===== config.mk =====
export PLATFORM = ihp-sg13g2
export DESIGN_NAME = uart_cmd_parser
export DESIGN_NICKNAME = d
export VERILOG_FILES = /design/src/rtl/uart_cmd_parser.sv
export SDC_FILE = /design/constraint.sdc
export NUM_CORES = 1
export LEC_CHECK = 0
export ABC_AREA = 1
export ABC_CLOCK_PERIOD_IN_PS = 2300
export BUFFER_PORTS_ARGS = -buffer_cell sg13g2_buf_2
export CORE_ASPECT_RATIO = 1.2
export CORE_MARGIN = 20
export CORE_UTILIZATION = 49
export CTS_CLUSTER_SIZE = 8
export DETAILED_ROUTE_END_ITERATION = 10
export HOLD_SLACK_MARGIN = 0.06
export PLACE_DENSITY_LB_ADDON = 0.15
export SLEW_MARGIN = 25
export SYNTH_ARGS = -nofsm -noshare
export SYNTH_HDL_FRONTEND = slang
export SYNTH_SLANG_ARGS = --single-unit

===== constraint.sdc =====
create_clock -name CLOCK50 -period 2.3 [get_ports CLOCK50]
set_clock_uncertainty 0.1 [all_clocks]
set_input_delay 0.115 -clock CLOCK50 [delete_from_list [all_inputs] [get_ports CLOCK50]]
set_output_delay 0.115 -clock CLOCK50 [all_outputs]
set_load 0.03 [all_outputs]

===== src/rtl/uart_cmd_parser.sv =====
`default_nettype none
// ============================================================================
// Module   : uart_cmd_parser
// Brief    : Decodes UART RX bytes into SD-card block read/write commands,
//            forwards write data to the card driver and multiplexes driver
//            result bytes with injected status bytes onto UART TX.
// Revision : 1.0 - initial release
// ============================================================================
module uart_cmd_parser #(
  parameter int         BLOCK_LEN = 512,
  parameter logic [7:0] CMD_WR    = 8'h57,
  parameter logic [7:0] CMD_RD    = 8'h52,
  parameter logic [7:0] ST_OK     = 8'h4B,
  parameter logic [7:0] ST_BAD    = 8'h3F,
  parameter logic [7:0] ST_TMO    = 8'h54,
  parameter int         TIMEOUT   = 50000000
) (
  input  logic        CLOCK50,
  input  logic        RESET,
  input  logic        RX_STB,
  input  logic [7:0]  RX_DAT,
  output logic        RX_ACK,
  output logic        UTX_STB,
  output logic [7:0]  UTX_DAT,
  input  logic        UTX_ACK,
  output logic        WR_STB,
  output logic [31:0] WR_ADDR,
  input  logic        WR_ACK,
  output logic        WD_STB,
  output logic [7:0]  WD_DATA,
  input  logic        WD_ACK,
  output logic        RD_STB,
  output logic [31:0] RD_ADDR,
  input  logic        RD_ACK,
  input  logic        RES_STB,
  input  logic [7:0]  RES_DATA,
  output logic        RES_ACK,
  output logic        BUSY
);

  // Byte counter covers both the 4 address bytes and the data block.
  localparam int CNT_W = (BLOCK_LEN > 4) ? $clog2(BLOCK_LEN) : 2;
  localparam int TMO_W = 26;
  localparam logic [CNT_W-1:0] c_last_byte = CNT_W'(BLOCK_LEN - 1);
  localparam logic [CNT_W-1:0] c_last_addr = CNT_W'(3);
  localparam logic [TMO_W-1:0] c_tmo_last  = TMO_W'(TIMEOUT - 1);

  localparam logic [2:0] S_IDLE    = 3'd0;
  localparam logic [2:0] S_ADDR    = 3'd1;
  localparam logic [2:0] S_WR_CMD  = 3'd2;
  localparam logic [2:0] S_WR_DATA = 3'd3;
  localparam logic [2:0] S_RD_CMD  = 3'd4;
  localparam logic [2:0] S_STATUS  = 3'd5;

  logic [2:0]       state_q,   state_d;
  logic             is_wr_q,   is_wr_d;
  logic [CNT_W-1:0] cnt_q,     cnt_d;
  logic [23:0]      addr_q,    addr_d;
  logic [31:0]      wr_addr_q, wr_addr_d;
  logic [31:0]      rd_addr_q, rd_addr_d;
  logic             wr_stb_q,  wr_stb_d;
  logic             rd_stb_q,  rd_stb_d;
  logic [7:0]       status_q,  status_d;
  logic [TMO_W-1:0] tmo_q,     tmo_d;
  logic             inj_q,     inj_d;

  // Only three address bytes need storing; the fourth completes the word.
  logic [31:0] addr_full;
  assign addr_full = {addr_q, RX_DAT};

  // State and datapath registers; reset drops both command strobes at once.
  always_ff @(posedge CLOCK50 or negedge RESET) begin
    if (!RESET) begin
      state_q   <= S_IDLE;
      is_wr_q   <= 1'b0;
      cnt_q     <= '0;
      addr_q    <= '0;
      wr_addr_q <= '0;
      rd_addr_q <= '0;
      wr_stb_q  <= 1'b0;
      rd_stb_q  <= 1'b0;
      status_q  <= 8'h00;
      tmo_q     <= '0;
      inj_q     <= 1'b0;
    end else begin
      state_q   <= state_d;
      is_wr_q   <= is_wr_d;
      cnt_q     <= cnt_d;
      addr_q    <= addr_d;
      wr_addr_q <= wr_addr_d;
      rd_addr_q <= rd_addr_d;
      wr_stb_q  <= wr_stb_d;
      rd_stb_q  <= rd_stb_d;
      status_q  <= status_d;
      tmo_q     <= tmo_d;
      inj_q     <= inj_d;
    end
  end

  // Next-state, counters and timeout; the idle counter defaults to clear so
  // every accepted byte and every state entry restarts it.
  always_comb begin
    state_d   = state_q;
    is_wr_d   = is_wr_q;
    cnt_d     = cnt_q;
    addr_d    = addr_q;
    wr_addr_d = wr_addr_q;
    rd_addr_d = rd_addr_q;
    status_d  = status_q;
    tmo_d     = '0;
    inj_d     = 1'b0;
    case (state_q)
      S_IDLE: begin
        if (RX_STB) begin
          if (RX_DAT == CMD_WR || RX_DAT == CMD_RD) begin
            is_wr_d = (RX_DAT == CMD_WR);
            cnt_d   = '0;
            state_d = S_ADDR;
          end else begin
            status_d = ST_BAD;
            state_d  = S_STATUS;
          end
        end
      end
      S_ADDR: begin
        if (RX_STB) begin
          addr_d = addr_full[23:0];
          cnt_d  = cnt_q + 1'b1;
          if (cnt_q == c_last_addr) begin
            cnt_d = '0;
            if (is_wr_q) begin
              wr_addr_d = addr_full;
              state_d   = S_WR_CMD;
            end else begin
              rd_addr_d = addr_full;
              state_d   = S_RD_CMD;
            end
          end
        end else if (tmo_q == c_tmo_last) begin
          cnt_d    = '0;
          status_d = ST_TMO;
          state_d  = S_STATUS;
        end else begin
          tmo_d = tmo_q + 1'b1;
        end
      end
      S_WR_CMD: begin
        if (WR_ACK) begin
          cnt_d   = '0;
          state_d = S_WR_DATA;
        end
      end
      S_WR_DATA: begin
        if (RX_STB && WD_ACK) begin
          if (cnt_q == c_last_byte) begin
            cnt_d    = '0;
            status_d = ST_OK;
            state_d  = S_STATUS;
          end else begin
            cnt_d = cnt_q + 1'b1;
          end
        end else if (tmo_q == c_tmo_last) begin
          // Partial block is dropped; the driver simply sees no more bytes.
          cnt_d    = '0;
          status_d = ST_TMO;
          state_d  = S_STATUS;
        end else begin
          tmo_d = tmo_q + 1'b1;
        end
      end
      S_RD_CMD: begin
        if (RD_ACK) begin
          state_d = S_IDLE;
        end
      end
      S_STATUS: begin
        // Wait for a gap in result bytes, then keep the status selected
        // until it is taken so a result byte is never split.
        if (inj_q || !RES_STB) begin
          if (UTX_ACK) begin
            state_d = S_IDLE;
          end else begin
            inj_d = 1'b1;
          end
        end
      end
      default: state_d = S_IDLE;
    endcase
    wr_stb_d = (state_d == S_WR_CMD);
    rd_stb_d = (state_d == S_RD_CMD);
  end

  // Output decode: RX acceptance, write-data forwarding and the TX mux.
  always_comb begin
    RX_ACK  = 1'b0;
    WD_STB  = 1'b0;
    WD_DATA = RX_DAT;
    UTX_STB = RES_STB;
    UTX_DAT = RES_DATA;
    RES_ACK = UTX_ACK;
    case (state_q)
      S_IDLE, S_ADDR: RX_ACK = RX_STB;
      S_WR_DATA: begin
        WD_STB = RX_STB;
        RX_ACK = WD_ACK;
      end
      S_STATUS: begin
        if (inj_q || !RES_STB) begin
          UTX_STB = 1'b1;
          UTX_DAT = status_q;
          RES_ACK = 1'b0;
        end
      end
      default: RX_ACK = 1'b0;
    endcase
  end

  assign WR_STB  = wr_stb_q;
  assign RD_STB  = rd_stb_q;
  assign WR_ADDR = wr_addr_q;
  assign RD_ADDR = rd_addr_q;
  assign BUSY    = (state_q != S_IDLE);

endmodule
`default_nettype wire

Word-level counts from Yosys, hierarchy flattened --
Index checks and enable logic that the tools add are counted.
Cells by class: add/sub/neg operators 2, eq/ne operators 18, muxes and demuxes 44, bitwise logic cells 1, reductions and logical operators 15
Operator list (number):
- 26-bit two-way mux | 3
- 9-bit two-way mux | 8
- 8-bit two-way mux | 8
- 26-bit case mux with 2 select lines | 1
- 3-bit two-way mux | 12
- 9-bit case mux with 4 select lines | 1
- 26-bit by 1-bit adder with 26-bit output (second input constant) | 1
- 26-bit equality test (second input constant) | 1
- 8-bit case mux with 3 select lines | 1
- 3-bit case mux with 6 select lines | 1
- 8-bit by 7-bit equality test with 1-bit output (second input constant) | 2
- 4-bit AND reduction | 3
- 2-bit inequality test (second input constant) | 5
- 9-bit by 1-bit adder with 9-bit output (second input constant) | 1
- 3-bit by 2-bit equality test with 1-bit output (second input constant) | 3
- 3-bit equality test (second input constant) | 3
- 9-bit by 2-bit equality test with 1-bit output (second input constant) | 1
- 9-bit equality test (second input constant) | 1
- 1-bit two-way mux | 8
- 3-bit nonzero test | 2
- 5-bit AND reduction | 1
- 4-bit nonzero test | 1
- 3-bit by 1-bit equality test with 1-bit output (second input constant) | 1
- 3-bit zero test | 1
- 9 further kinds | 10
Storage, ports and cells: bits in registers 138, input bits 24, word-level logic and storage cells 91

Longest topological paths before layout --
Gate-level depths: netlist (run 1).
word-level depth 6, gate-level depth with buffers 18

Least setup slack after synthesis (run 1) --
Ideal clock, no wire load.
path type register -> register, start register tmo_q[0], end register tmo_q[25], arrival 1.522 ns, data required time 2.081 ns, slack 0.559 ns, cell stages (with the launch flop) 12, path buffers 0, period minus slack after synthesis 1.741 ns, cell sequence dfrbpq_1 nand2_2 nor3_2 nand4_1 nor3_2 nand4_1 nor3_2 nand4_1 nor3_2 nand2_2 nand2_2 nor2b_2
Between the ends: word-level cells in the longest chain between the ends 4
Ends and longest elaborated chain:
- start: declaration | RTL line 64 | logic [TMO_W-1:0] tmo_q, tmo_d;
- start signal: assignment | RTL line 95 | tmo_q <= tmo_d;
- 26-bit by 1-bit adder with 26-bit output or 26-bit equality test (tied branches)
- 26-bit two-way mux (*) | RTL line 139, 162
- 26-bit two-way mux, on equally long branches | RTL line 154, 126
- 26-bit case mux with 2 select lines (*) | RTL line 112 | case (state_q)
- named net tmo_d[25] | RTL line 64
Mark *: on every way through the listed nets, which the timed path passes. The rest lies on a longest branch. A chain may end at the register's enable or synchronous reset.

Worst setup path in the final report (run 1) --
Ends and elaborated chain as after synthesis.

==> impl_metrics.py, run 1 <==
metrics = {
    "outcome": {
        "outcome": "finished, violations left",
        "violations": "fanout limit",
    },
    "critical_path": {
        "cp_slowest_cell": "nand4_1",
        "worstSetupPathType": "flip-flop to flip-flop",
        "end_kind": "flip-flop",
        "cp_common_cell": "nor3_2",
        "worstPathArrival_ps": 2190,
        "crit_family": "simple AND/OR/NAND/NOR gates",
        "start_kind": "flip-flop",
        "critPathRequiredTime_ps": 2450,
        "crit_path_cell_trace": "nand2_2 > nor3_2 > nand4_1 > nor3_2 > nand4_1 > nor3_2 > nand4_1 > nor3_2 > nand2_2 > nand2_2 > nor2b_2",
        "critPathMaxStageDelay_ps": 250,
        "cp_num_buf_inv": 0,
        "crit_fanout": 4,
    },
    "global_route": {
        "gr-total-overflow": 0,
        "grt_pass1_wl_um": 34000,
        "grt_max_degree": 17,
        "grt_pass1_vias": 5169,
        "antenna_found_initial": 0,
        "gr-usage-all-layers_pct": 8.20,
    },
    "logic_synthesis": {
        "synth-compound-area-share_pct": 10.3,
        "synth_fp_nets": 685,
        "yosys.area_share.simple_pct": 20.4,
        "synth.mux.area_fraction_pct": 0.167,
        "synth-seq-area-share_pct": 62.4,
        "synth_cell_types": 20,
        "synth-xor-area-share_pct": 0,
        "synth_comb_area_leader": "simple AND/OR/NAND/NOR gates",
        "ys.flop_type": "dfrbpq_1",
        "synth_area_per_cell_sq_um": 16.4,
        "syn_area_sq_um": 10800,
        "syn_inst": 661,
        "synth.ff_latch_count": 138,
        "yosysWarnings": 1,
    },
    "cells_and_area": {
        "fin_util_pct": 64.4,
        "synthToLayoutAreaGrowth_pct": 27.7,
        "antenna_cells": 0,
        "drive_above_1_share_pct": 19.2,
        "fillers": 1045,
        "layout.nets": 888,
    },
    "clock_network": {
        "cts_buffers": 49,
        "cts.repair.resized": 0,
        "cts_buffer_depth": 3,
        "cts_setup_buffers": 0,
        "cts.sinks": 138,
        "cts_tree": "done",
        "cts-htree-levels": 5,
        "cts_root_buf": "buf_8",
        "path_clk_slew_ps": 30,
        "worstSkewPairLatency_ps": 370,
    },
    "sta": {
        "worst_pin_slew_ps": 432,
        "drv_fanout": 1,
        "max_slew_margin_pct": 82.8,
        "hold_ws_ps": 85.6,
        "max_freq_mhz": 490,
        "setup_slack_ps": 259,
        "finalSetupViolations": 0,
        "rsz0062_at_grt": "false",
        "slew_viol_final": 0,
        "final.setup.tns_ps": 0,
        "min_period_over_period_pct": 88.8,
        "post-route-min-period_ps": 2040,
        "hold_viol_final": 0,
    },
    "route": {
        "highest_layer": "Metal4",
        "route.metal3.wl_um": 8940,
        "wl_um": 21400,
        "vias_per_cell": 5.78,
        "drtIter0Drc": 212,
        "drt_drc_violations_left": 0,
        "vias": 5043,
        "firstDrtPassIters": 4,
        "ant_nets": 0,
        "metal4_length_um": 563,
        "wl_metal2_um": 11900,
        "wire_per_inst_um": 24.5,
    },
    "power": {
        "powerDensity_nw_per_um2": 604,
        "p_leak_nw": 581,
        "ir_drop_mv": 7.96,
        "p_total_mw": 8.35,
    },
    "die": {
        "die-area_sq_um": 35700,
        "coreArea_sq_um": 21500,
        "ios": 111,
        "die_h_um": 203,
        "floorplan.initialDensity_pct": 50.4,
        "rows": 42,
        "dieWidth_um": 176,
        "nWellTaps": 0,
    },
    "placement": {
        "port_buffers": 110,
        "place_ws_ps": 315,
        "hpwl_um": 16100,
        "gp_congestion": 0.569,
    },
    "hold_path": {
        "hold_path.class": "primary input to flip-flop",
    },
    "job": {
        "drv_cap": 0,
    },
}
==> what timing repair did <==
item,in CTS,in global routing
endpoints found under the setup margin,0,0
hold endpoints to repair,34,0
hold buffers,15,0
==> layer usage <==
| layer | track usage, % | up-vias |
|---|---|---|
| Metal1 | - | 2644 |
| Metal2 | 21.4 | 2315 |
| Metal3 | 12.2 | 84 |
| Metal4 | 0.251 | 0 |
| Metal5 | 0 | - |
==> final cells by class <==
class,count,area [sq um],share of cell area [%]
clock buffer,49,1500,10.9
inverter,93,506,3.66
sequential,138,6760,48.9
clock inverter,10,54.4,0.393
timing repair buffer,183,1660,12.0
multi-input combinational,399,3350,24.2
==> worst reg2reg max path, delay by kind of cell, from the launching register on <==
kind | cells | stage delay [ps]
DFF | 1 | 200
and+or+nand+nor | 11 | 1650
==> worst paths after layout <==
path / slack [ps] / end / cells after the start / from
setup reg to reg: 260 / tmo_q[25]$_DFF_PN0_ / 11 / tmo_q[0]$_DFF_PN0_
hold reg to reg: 180 / tmo_q[0]$_DFF_PN0_ / 1 / tmo_q[0]$_DFF_PN0_
max in group asynchronous: 1170 / addr_q[19]$_DFFE_PN0P_ / 5 / RESET
min in group asynchronous: 280 / cnt_q[0]$_DFFE_PN0P_ / 2 / RESET
hold / removal: 90 / WR_STB$_DFF_PN0_ / 6 / RES_STB
setup / recovery: 260 / tmo_q[25]$_DFF_PN0_ / 11 / tmo_q[0]$_DFF_PN0_
==> metrics by stage <==
stage	area, sq um	std cells
2_1_floorplan	10800	661
3_3_place_gp	12000	798
3_5_place_dp	12000	798
4_1_cts	13800	872
5_1_grt	13800	872
6_report	13800	872
==> Yosys cell counts, types with 5 or more instances <==
cell type	count	share of area, %
nand3_1	13	1.1
nor2_1	74	5.0
buf_1	31	2.1
nor3_1	31	2.6
nand2_1	122	8.2
a21oi_1	16	1.3
dfrbpq_1	138	62
inv_1	93	4.7
nand4_1	10	1.0
and2_1	5	0.42
nor4_1	5	0.50
o21ai_1	106	8.9
==> report_power, final <==
part | switching (mW) | internal (mW)
Sequential | 0.150 | 3.91
Clock | 0.872 | 2.07
Combinational | 0.915 | 0.430
Total | 1.94 | 6.41
==> flip-flops by register name, summed over array words and instances (netlist names) <==
| name | flops |
|---|---|
| inj_q | 1 |
| cnt_q | 9 |
| RD_STB | 1 |
| WR_STB | 1 |
| state_q | 3 |
| status_q | 8 |
| tmo_q | 26 |
| WR_ADDR | 32 |
| addr_q | 24 |
| RD_ADDR | 32 |
| is_wr_q | 1 |
==> layout by cell type, fill, tap and decap left out <==
cell type / netlist / final
dfrbpq_1: 138 / 138
and3_1: 1 / 1
nand3_1: 13 / 13
buf_2: 0 / 110
buf_16: 0 / 16
a21oi_1: 16 / 16
nor2b_1: 4 / 4
nor3_2: 4 / 4
and2_1: 5 / 5
nor2b_2: 1 / 1
nor2_1: 74 / 74
mux2_1: 1 / 1
nand2b_1: 2 / 2
nand2_2: 3 / 3
nor4_1: 5 / 5
o21ai_1: 106 / 106
buf_1: 31 / 58
inv_1: 93 / 103
nand4_1: 10 / 10
nor3_1: 31 / 31
a21o_1: 1 / 1
nand2_1: 122 / 122
dlygate4sd3_1: 0 / 15
buf_8: 0 / 33
==> cell families (layout without fill, tap and decap cells) <==
group	after synthesis	in the layout
mux	1	1
flops	138	138
compound gates	123	123
buf+inv	124	335
simple gates	275	275
Note: power is estimated with default switching activity, not from simulation.
==> run 2, diff against run 1 <==
--- a/config.mk
+++ b/config.mk
@@ -10,7 +10,7 @@
 export BUFFER_PORTS_ARGS = -buffer_cell sg13g2_buf_2
 export CORE_ASPECT_RATIO = 1.2
 export CORE_MARGIN = 20
-export CORE_UTILIZATION = 49
+export CORE_UTILIZATION = 40
 export CTS_CLUSTER_SIZE = 8
 export DETAILED_ROUTE_END_ITERATION = 10
 export HOLD_SLACK_MARGIN = 0.06
==> run 2 against run 1 <==
Effect of this change:
- the run still ends with fanout limit unresolved
- worst hold slack improved by 9.6 ps
- register-to-register slack barely moved
- global-route usage fell by 1.2 points
- non-clock buffer count grew 2
- clock power barely moved
- highest routed layer unchanged
==> impl_metrics.py, run 2 (synthesis gave the netlist of run 1 again) <==
metrics = {
    "cells_and_area": {
        "drive_above_1_share_pct": 20.3,
        "stdcell_area_sq_um": 13900,
        "layout.nets": 890,
        "final_common_cell": "dfrbpq_1",
        "fin_cells": 874,
        "fin_util_pct": 53.4,
        "antenna_cells": 0,
        "mostFrequentLayoutCells": "138 x dfrbpq_1, 122 x nand2_1, 117 x buf_2",
        "synthToLayoutAreaGrowth_pct": 28.4,
    },
    "sta": {
        "min_period_over_period_pct": 88.9,
        "hold_viol_final": 0,
        "rsz0062_at_grt": "false",
        "worst_pin_slew_ps": 322,
        "max_freq_mhz": 489,
        "setup_slack_ps": 254,
        "slew_viol_final": 0,
        "final.setup.tns_ps": 0,
        "finalSetupViolations": 0,
        "post-route-min-period_ps": 2050,
        "hold_ws_ps": 95.2,
        "max_slew_margin_pct": 87.2,
        "drv_fanout": 1,
    },
    "global_route": {
        "gr-usage-all-layers_pct": 6.97,
        "gr-total-overflow": 0,
        "grt_pass1_vias": 5152,
        "grt_use_metal4_pct": 0,
        "antenna_found_initial": 0,
        "busiest_layer": "Metal2",
        "grt_max_degree": 17,
        "metal3_usage_pct": 10.7,
        "grt_use_metal2_pct": 18.0,
        "grt_pass1_wl_um": 34000,
    },
    "route": {
        "vias_per_cell": 5.66,
        "drtIter0Drc": 259,
        "wl_um": 21400,
        "wl_metal2_um": 11900,
        "metal4_length_um": 236,
        "firstDrtPassIters": 4,
        "vias": 4950,
        "drt_drc_violations_left": 0,
        "wire_per_inst_um": 24.5,
        "ant_nets": 0,
        "route.metal3.wl_um": 9290,
    },
    "placement": {
        "port_buffers": 110,
        "dp.cells": 799,
        "place_ws_ps": 293,
        "hpwl_um": 16600,
        "place_area_sq_um": 12100,
        "gp_congestion": 0.553,
    },
    "critical_path": {
        "ff2ff_path_depth": 11,
        "cp-endpoint": "tmo_q[25]$_DFF_PN0_",
        "r2r_start": "tmo_q[0]$_DFF_PN0_",
        "critPathRequiredTime_ps": 2440,
        "worstSetupPathType": "flip-flop to flip-flop",
        "critPathMaxStageDelay_ps": 270,
        "start_kind": "flip-flop",
        "cp_common_cell": "nor3_2",
        "cp_slowest_cell": "nand4_1",
        "worstPathArrival_ps": 2190,
        "startpoint": "tmo_q[0]$_DFF_PN0_",
        "reg2reg_to": "tmo_q[25]$_DFF_PN0_",
        "r2r_slack_ps": 250,
        "end_kind": "flip-flop",
        "crit_fanout": 4,
        "crit_path_cell_trace": "nand2_2 > nor3_2 > nand4_1 > nor3_2 > nand4_1 > nor3_2 > nand4_1 > nor3_2 > nand2_2 > nand2_2 > nor2b_2",
    },
    "outcome": {
        "outcome": "finished, violations left",
        "violations": "fanout limit",
    },
    "die": {
        "rows": 46,
        "die-area_sq_um": 41900,
        "ios": 111,
        "floorplan.initialDensity_pct": 41.6,
        "nWellTaps": 0,
        "dieWidth_um": 190,
        "die_h_um": 220,
        "coreArea_sq_um": 26000,
    },
    "power": {
        "p_total_mw": 8.35,
        "p_leak_nw": 843,
        "powerDensity_nw_per_um2": 601,
        "ir_drop_mv": 7.00,
    },
    "clock_network": {
        "cts_buffer_depth": 3,
        "cts_root_buf": "buf_8",
        "cts.repair.resized": 0,
        "cts_tree": "done",
        "path_clk_slew_ps": 30,
        "cts_setup_buffers": 0,
        "cts.sinks": 138,
        "cts-htree-levels": 5,
        "cts_buffers": 49,
        "worstSkewPairLatency_ps": 360,
    },
    "hold_path": {
        "hold_path.class": "primary input to asynchronous set/reset pin",
    },
    "job": {
        "drv_cap": 0,
    },
}
## run 2: what timing repair did
item / 4_1_cts / 5_1_grt
endpoints found under the setup margin: 0 / 0
endpoints found under the hold margin: 34 / 0
hold buffers: 16 / 0
## run 2: worst min-delay path by stage
stage / startpoint / to / slack [ps]
5_1_grt: RESET / cnt_q[8]$_DFFE_PN0P_ / 110
2_1_floorplan: RESET / RD_ADDR[0]$_DFFE_PN0P_ / 110
6_report: RESET / cnt_q[1]$_DFFE_PN0P_ / 100
3_5_place_dp: addr_q[0]$_DFFE_PN0P_ / addr_q[8]$_DFFE_PN0P_ / 180
4_1_cts: RESET / status_q[2]$_DFFE_PN0P_ / 90
3_3_place_gp: tmo_q[0]$_DFF_PN0_ / tmo_q[0]$_DFF_PN0_ / 170
## run 2: report_power, final
part	switching, mW	internal (mW)
clock	0.866	2.07
sequential	0.153	3.91
combinational	0.909	0.440
total	1.93	6.42
## run 2: critical path, delay by kind of cell, from the launching register on
| kind | cells | cell delay, ps |
|---|---|---|
| flip-flops | 1 | 200 |
| AND/OR/NAND/NOR | 11 | 1630 |
## run 2: layer usage
metal   vias to the layer above  share of wire (%)
Metal1                     2656                  -
Metal2                     2252                 56
Metal3                       42                 43
Metal4                        0                1.1
Metal5                        -                  0
## run 2: layout make-up
class	instances	area, sq um
inverters	93	506
multi-input cells	399	3350
flip-flops and latches	138	6760
clock inverters	10	54.4
repair buffers	185	1740
fillers	1488	12100
clock buffers	49	1500
==> run 3, diff against run 2 <==
--- a/config.mk
+++ b/config.mk
@@ -8,7 +8,8 @@
 export ABC_AREA = 1
 export ABC_CLOCK_PERIOD_IN_PS = 2300
 export BUFFER_PORTS_ARGS = -buffer_cell sg13g2_buf_2
-export CORE_ASPECT_RATIO = 1.2
+export CELL_PAD_IN_SITES_DETAIL_PLACEMENT = 1
+export CELL_PAD_IN_SITES_GLOBAL_PLACEMENT = 1
 export CORE_MARGIN = 20
 export CORE_UTILIZATION = 40
 export CTS_CLUSTER_SIZE = 8
==> run 3 against run 2 <==
Effect of this change:
- the run still ends with fanout limit unresolved
- cell count fell by 0.34%
- sequential share of layout area rose by 0.22 points
- register-to-register slack got worse by 40 ps
- fmax fell by 2.1%
- critical endpoint unchanged
- highest routed layer unchanged
==> impl_metrics.py, run 3 (synthesis gave the netlist of run 1 again) <==
metrics = {
    "route": {
        "drt_drc_violations_left": 0,
        "route.metal3.wl_um": 9540,
        "ant_nets": 0,
        "wire_per_inst_um": 26.4,
        "firstDrtPassIters": 4,
        "wl_metal2_um": 13300,
        "wl_um": 23000,
        "vias_per_cell": 5.73,
        "metal4_length_um": 191,
        "drtIter0Drc": 166,
        "vias": 4992,
    },
    "sta": {
        "final.setup.tns_ps": 0,
        "slew_viol_final": 0,
        "drv_fanout": 1,
        "min_period_over_period_pct": 90.9,
        "worst_pin_slew_ps": 297,
        "hold_viol_final": 0,
        "rsz0062_at_grt": "false",
        "finalSetupViolations": 0,
        "post-route-min-period_ps": 2090,
        "max_freq_mhz": 478,
        "max_slew_margin_pct": 88.2,
    },
    "power": {
        "p_leak_nw": 772,
        "ir_drop_mv": 14.3,
        "powerDensity_nw_per_um2": 602,
    },
    "clock_network": {
        "path_clk_slew_ps": 30,
        "cts.repair.resized": 0,
        "cts-htree-levels": 5,
        "cts_buffer_depth": 3,
        "cts_buffers": 49,
        "cts_tree": "done",
        "cts_root_buf": "buf_8",
        "worstSkewPairLatency_ps": 380,
        "cts.sinks": 138,
    },
    "global_route": {
        "grt_pass1_vias": 5467,
        "grt_pass1_wl_um": 36300,
        "grt_max_degree": 17,
        "antenna_found_initial": 0,
        "gr-usage-all-layers_pct": 7.40,
        "gr-total-overflow": 0,
    },
    "critical_path": {
        "worstSetupPathType": "flip-flop to flip-flop",
        "start_kind": "flip-flop",
        "critPathRequiredTime_ps": 2450,
        "r2r_slack_ps": 210,
        "crit_fanout": 4,
        "ff2ff_path_depth": 11,
        "worstPathArrival_ps": 2240,
        "reg2reg_to": "tmo_q[25]$_DFF_PN0_",
        "r2r_start": "tmo_q[0]$_DFF_PN0_",
        "end_kind": "flip-flop",
    },
    "job": {
        "drv_cap": 0,
    },
    "hold_path": {
        "hp-start": "RES_STB",
        "hold_path.class": "primary input to flip-flop",
        "whs_endpoint": "state_q[0]$_DFF_PN0_",
        "min_path_cells": 5,
    },
    "cells_and_area": {
        "final_common_cell": "dfrbpq_1",
        "fin_cells": 871,
        "synthToLayoutAreaGrowth_pct": 27.8,
        "layout.nets": 887,
        "stdcell_area_sq_um": 13800,
        "drive_above_1_share_pct": 19.7,
        "antenna_cells": 0,
        "mostFrequentLayoutCells": "138 x dfrbpq_1, 122 x nand2_1, 113 x buf_2",
    },
    "die": {
        "die-area_sq_um": 41900,
        "coreArea_sq_um": 26100,
        "ios": 111,
        "rows": 42,
        "die_h_um": 205,
        "dieWidth_um": 205,
        "nWellTaps": 0,
        "floorplan.initialDensity_pct": 41.6,
    },
    "placement": {
        "gp_congestion": 0.508,
        "port_buffers": 110,
        "place_area_sq_um": 12000,
        "hpwl_um": 17700,
        "dp.cells": 797,
    },
    "outcome": {
        "violations": "fanout limit",
        "outcome": "finished, violations left",
    },
}
==> run 3: cell types whose count changed in the layout (fill, tap and decap cells not counted) <==
cell           delta
buf_8             -2
buf_4             +1
buf_2             -4
dlygate4sd3_1     -1
buf_1             +3
==> run 3: metrics by stage <==
| stage | setup WS (ps) | utilization, % | total power [mW] | hold WS, ps |
|---|---|---|---|---|
| after floorplan | 559 | - | 4.89 | 112 |
| after global placement | 372 | 46.2 | 5.41 | 169 |
| after detailed placement | 220 | 46.2 | 5.44 | 174 |
| after CTS | 212 | 53.1 | 8.42 | 63.5 |
| after global routing | 31.5 | 53.1 | 8.71 | 127 |
| final | 210 | 53.1 | 8.34 | 71.2 |
==> run 3: layout make-up <==
type | instances | area [sq um]
fill | 1737 | 12200
sequential | 138 | 6760
multi-input combinational | 399 | 3350
timing repair buffer | 182 | 1680
clock buffer | 49 | 1500
inverter | 93 | 506
clock inverter | 10 | 54.4
==> run 3: timing repair <==
action | in CTS | in global routing
endpoints found under the hold margin | 35 | 0
setup buffers | 0 | 0
setup endpoints to repair | 0 | 0
hold buffers | 15 | 0
==> run 3: per-layer routing <==
| metal | vias up | share of wire, % | track usage (%) |
|---|---|---|---|
| Metal4 | 0 | 0.83 | 0.126 |
| Metal1 | 2644 | - | - |
| Metal2 | 2324 | 58 | 19.2 |
| Metal5 | - | 0 | 0 |
| Metal3 | 24 | 42 | 11.2 |
==> run 3: report_power, final <==
group / switching [mW] / internal (mW) / total [mW]
logic: 0.924 / 0.420 / 1.34
registers: 0.146 / 3.91 / 4.06
clock network: 0.860 / 2.07 / 2.93
==> run 3: worst max path at each step <==
stage	start	endpoint	slack (ps)	cells after the start
5_1_grt	cnt_q[0]$_DFFE_PN0P_	status_q[2]$_DFFE_PN0P_	30	18
6_report	tmo_q[0]$_DFF_PN0_	tmo_q[25]$_DFF_PN0_	210	11
3_5_place_dp	tmo_q[0]$_DFF_PN0_	tmo_q[25]$_DFF_PN0_	220	11
4_1_cts	tmo_q[2]$_DFF_PN0_	tmo_q[25]$_DFF_PN0_	210	11
2_1_floorplan	tmo_q[0]$_DFF_PN0_	tmo_q[25]$_DFF_PN0_	560	11
3_3_place_gp	tmo_q[0]$_DFF_PN0_	tmo_q[25]$_DFF_PN0_	370	11
==> run 3: critical path, stage by stage, from the launching register on <==
cell	delay, ps
dfrbpq_1	200
nand2_2	80
nor3_2	140
nand4_1	240
nor3_2	180
nand4_1	220
nor3_2	160
nand4_1	250
nor3_2	190
nand2_2	90
nand2_2	40
nor2b_2	90
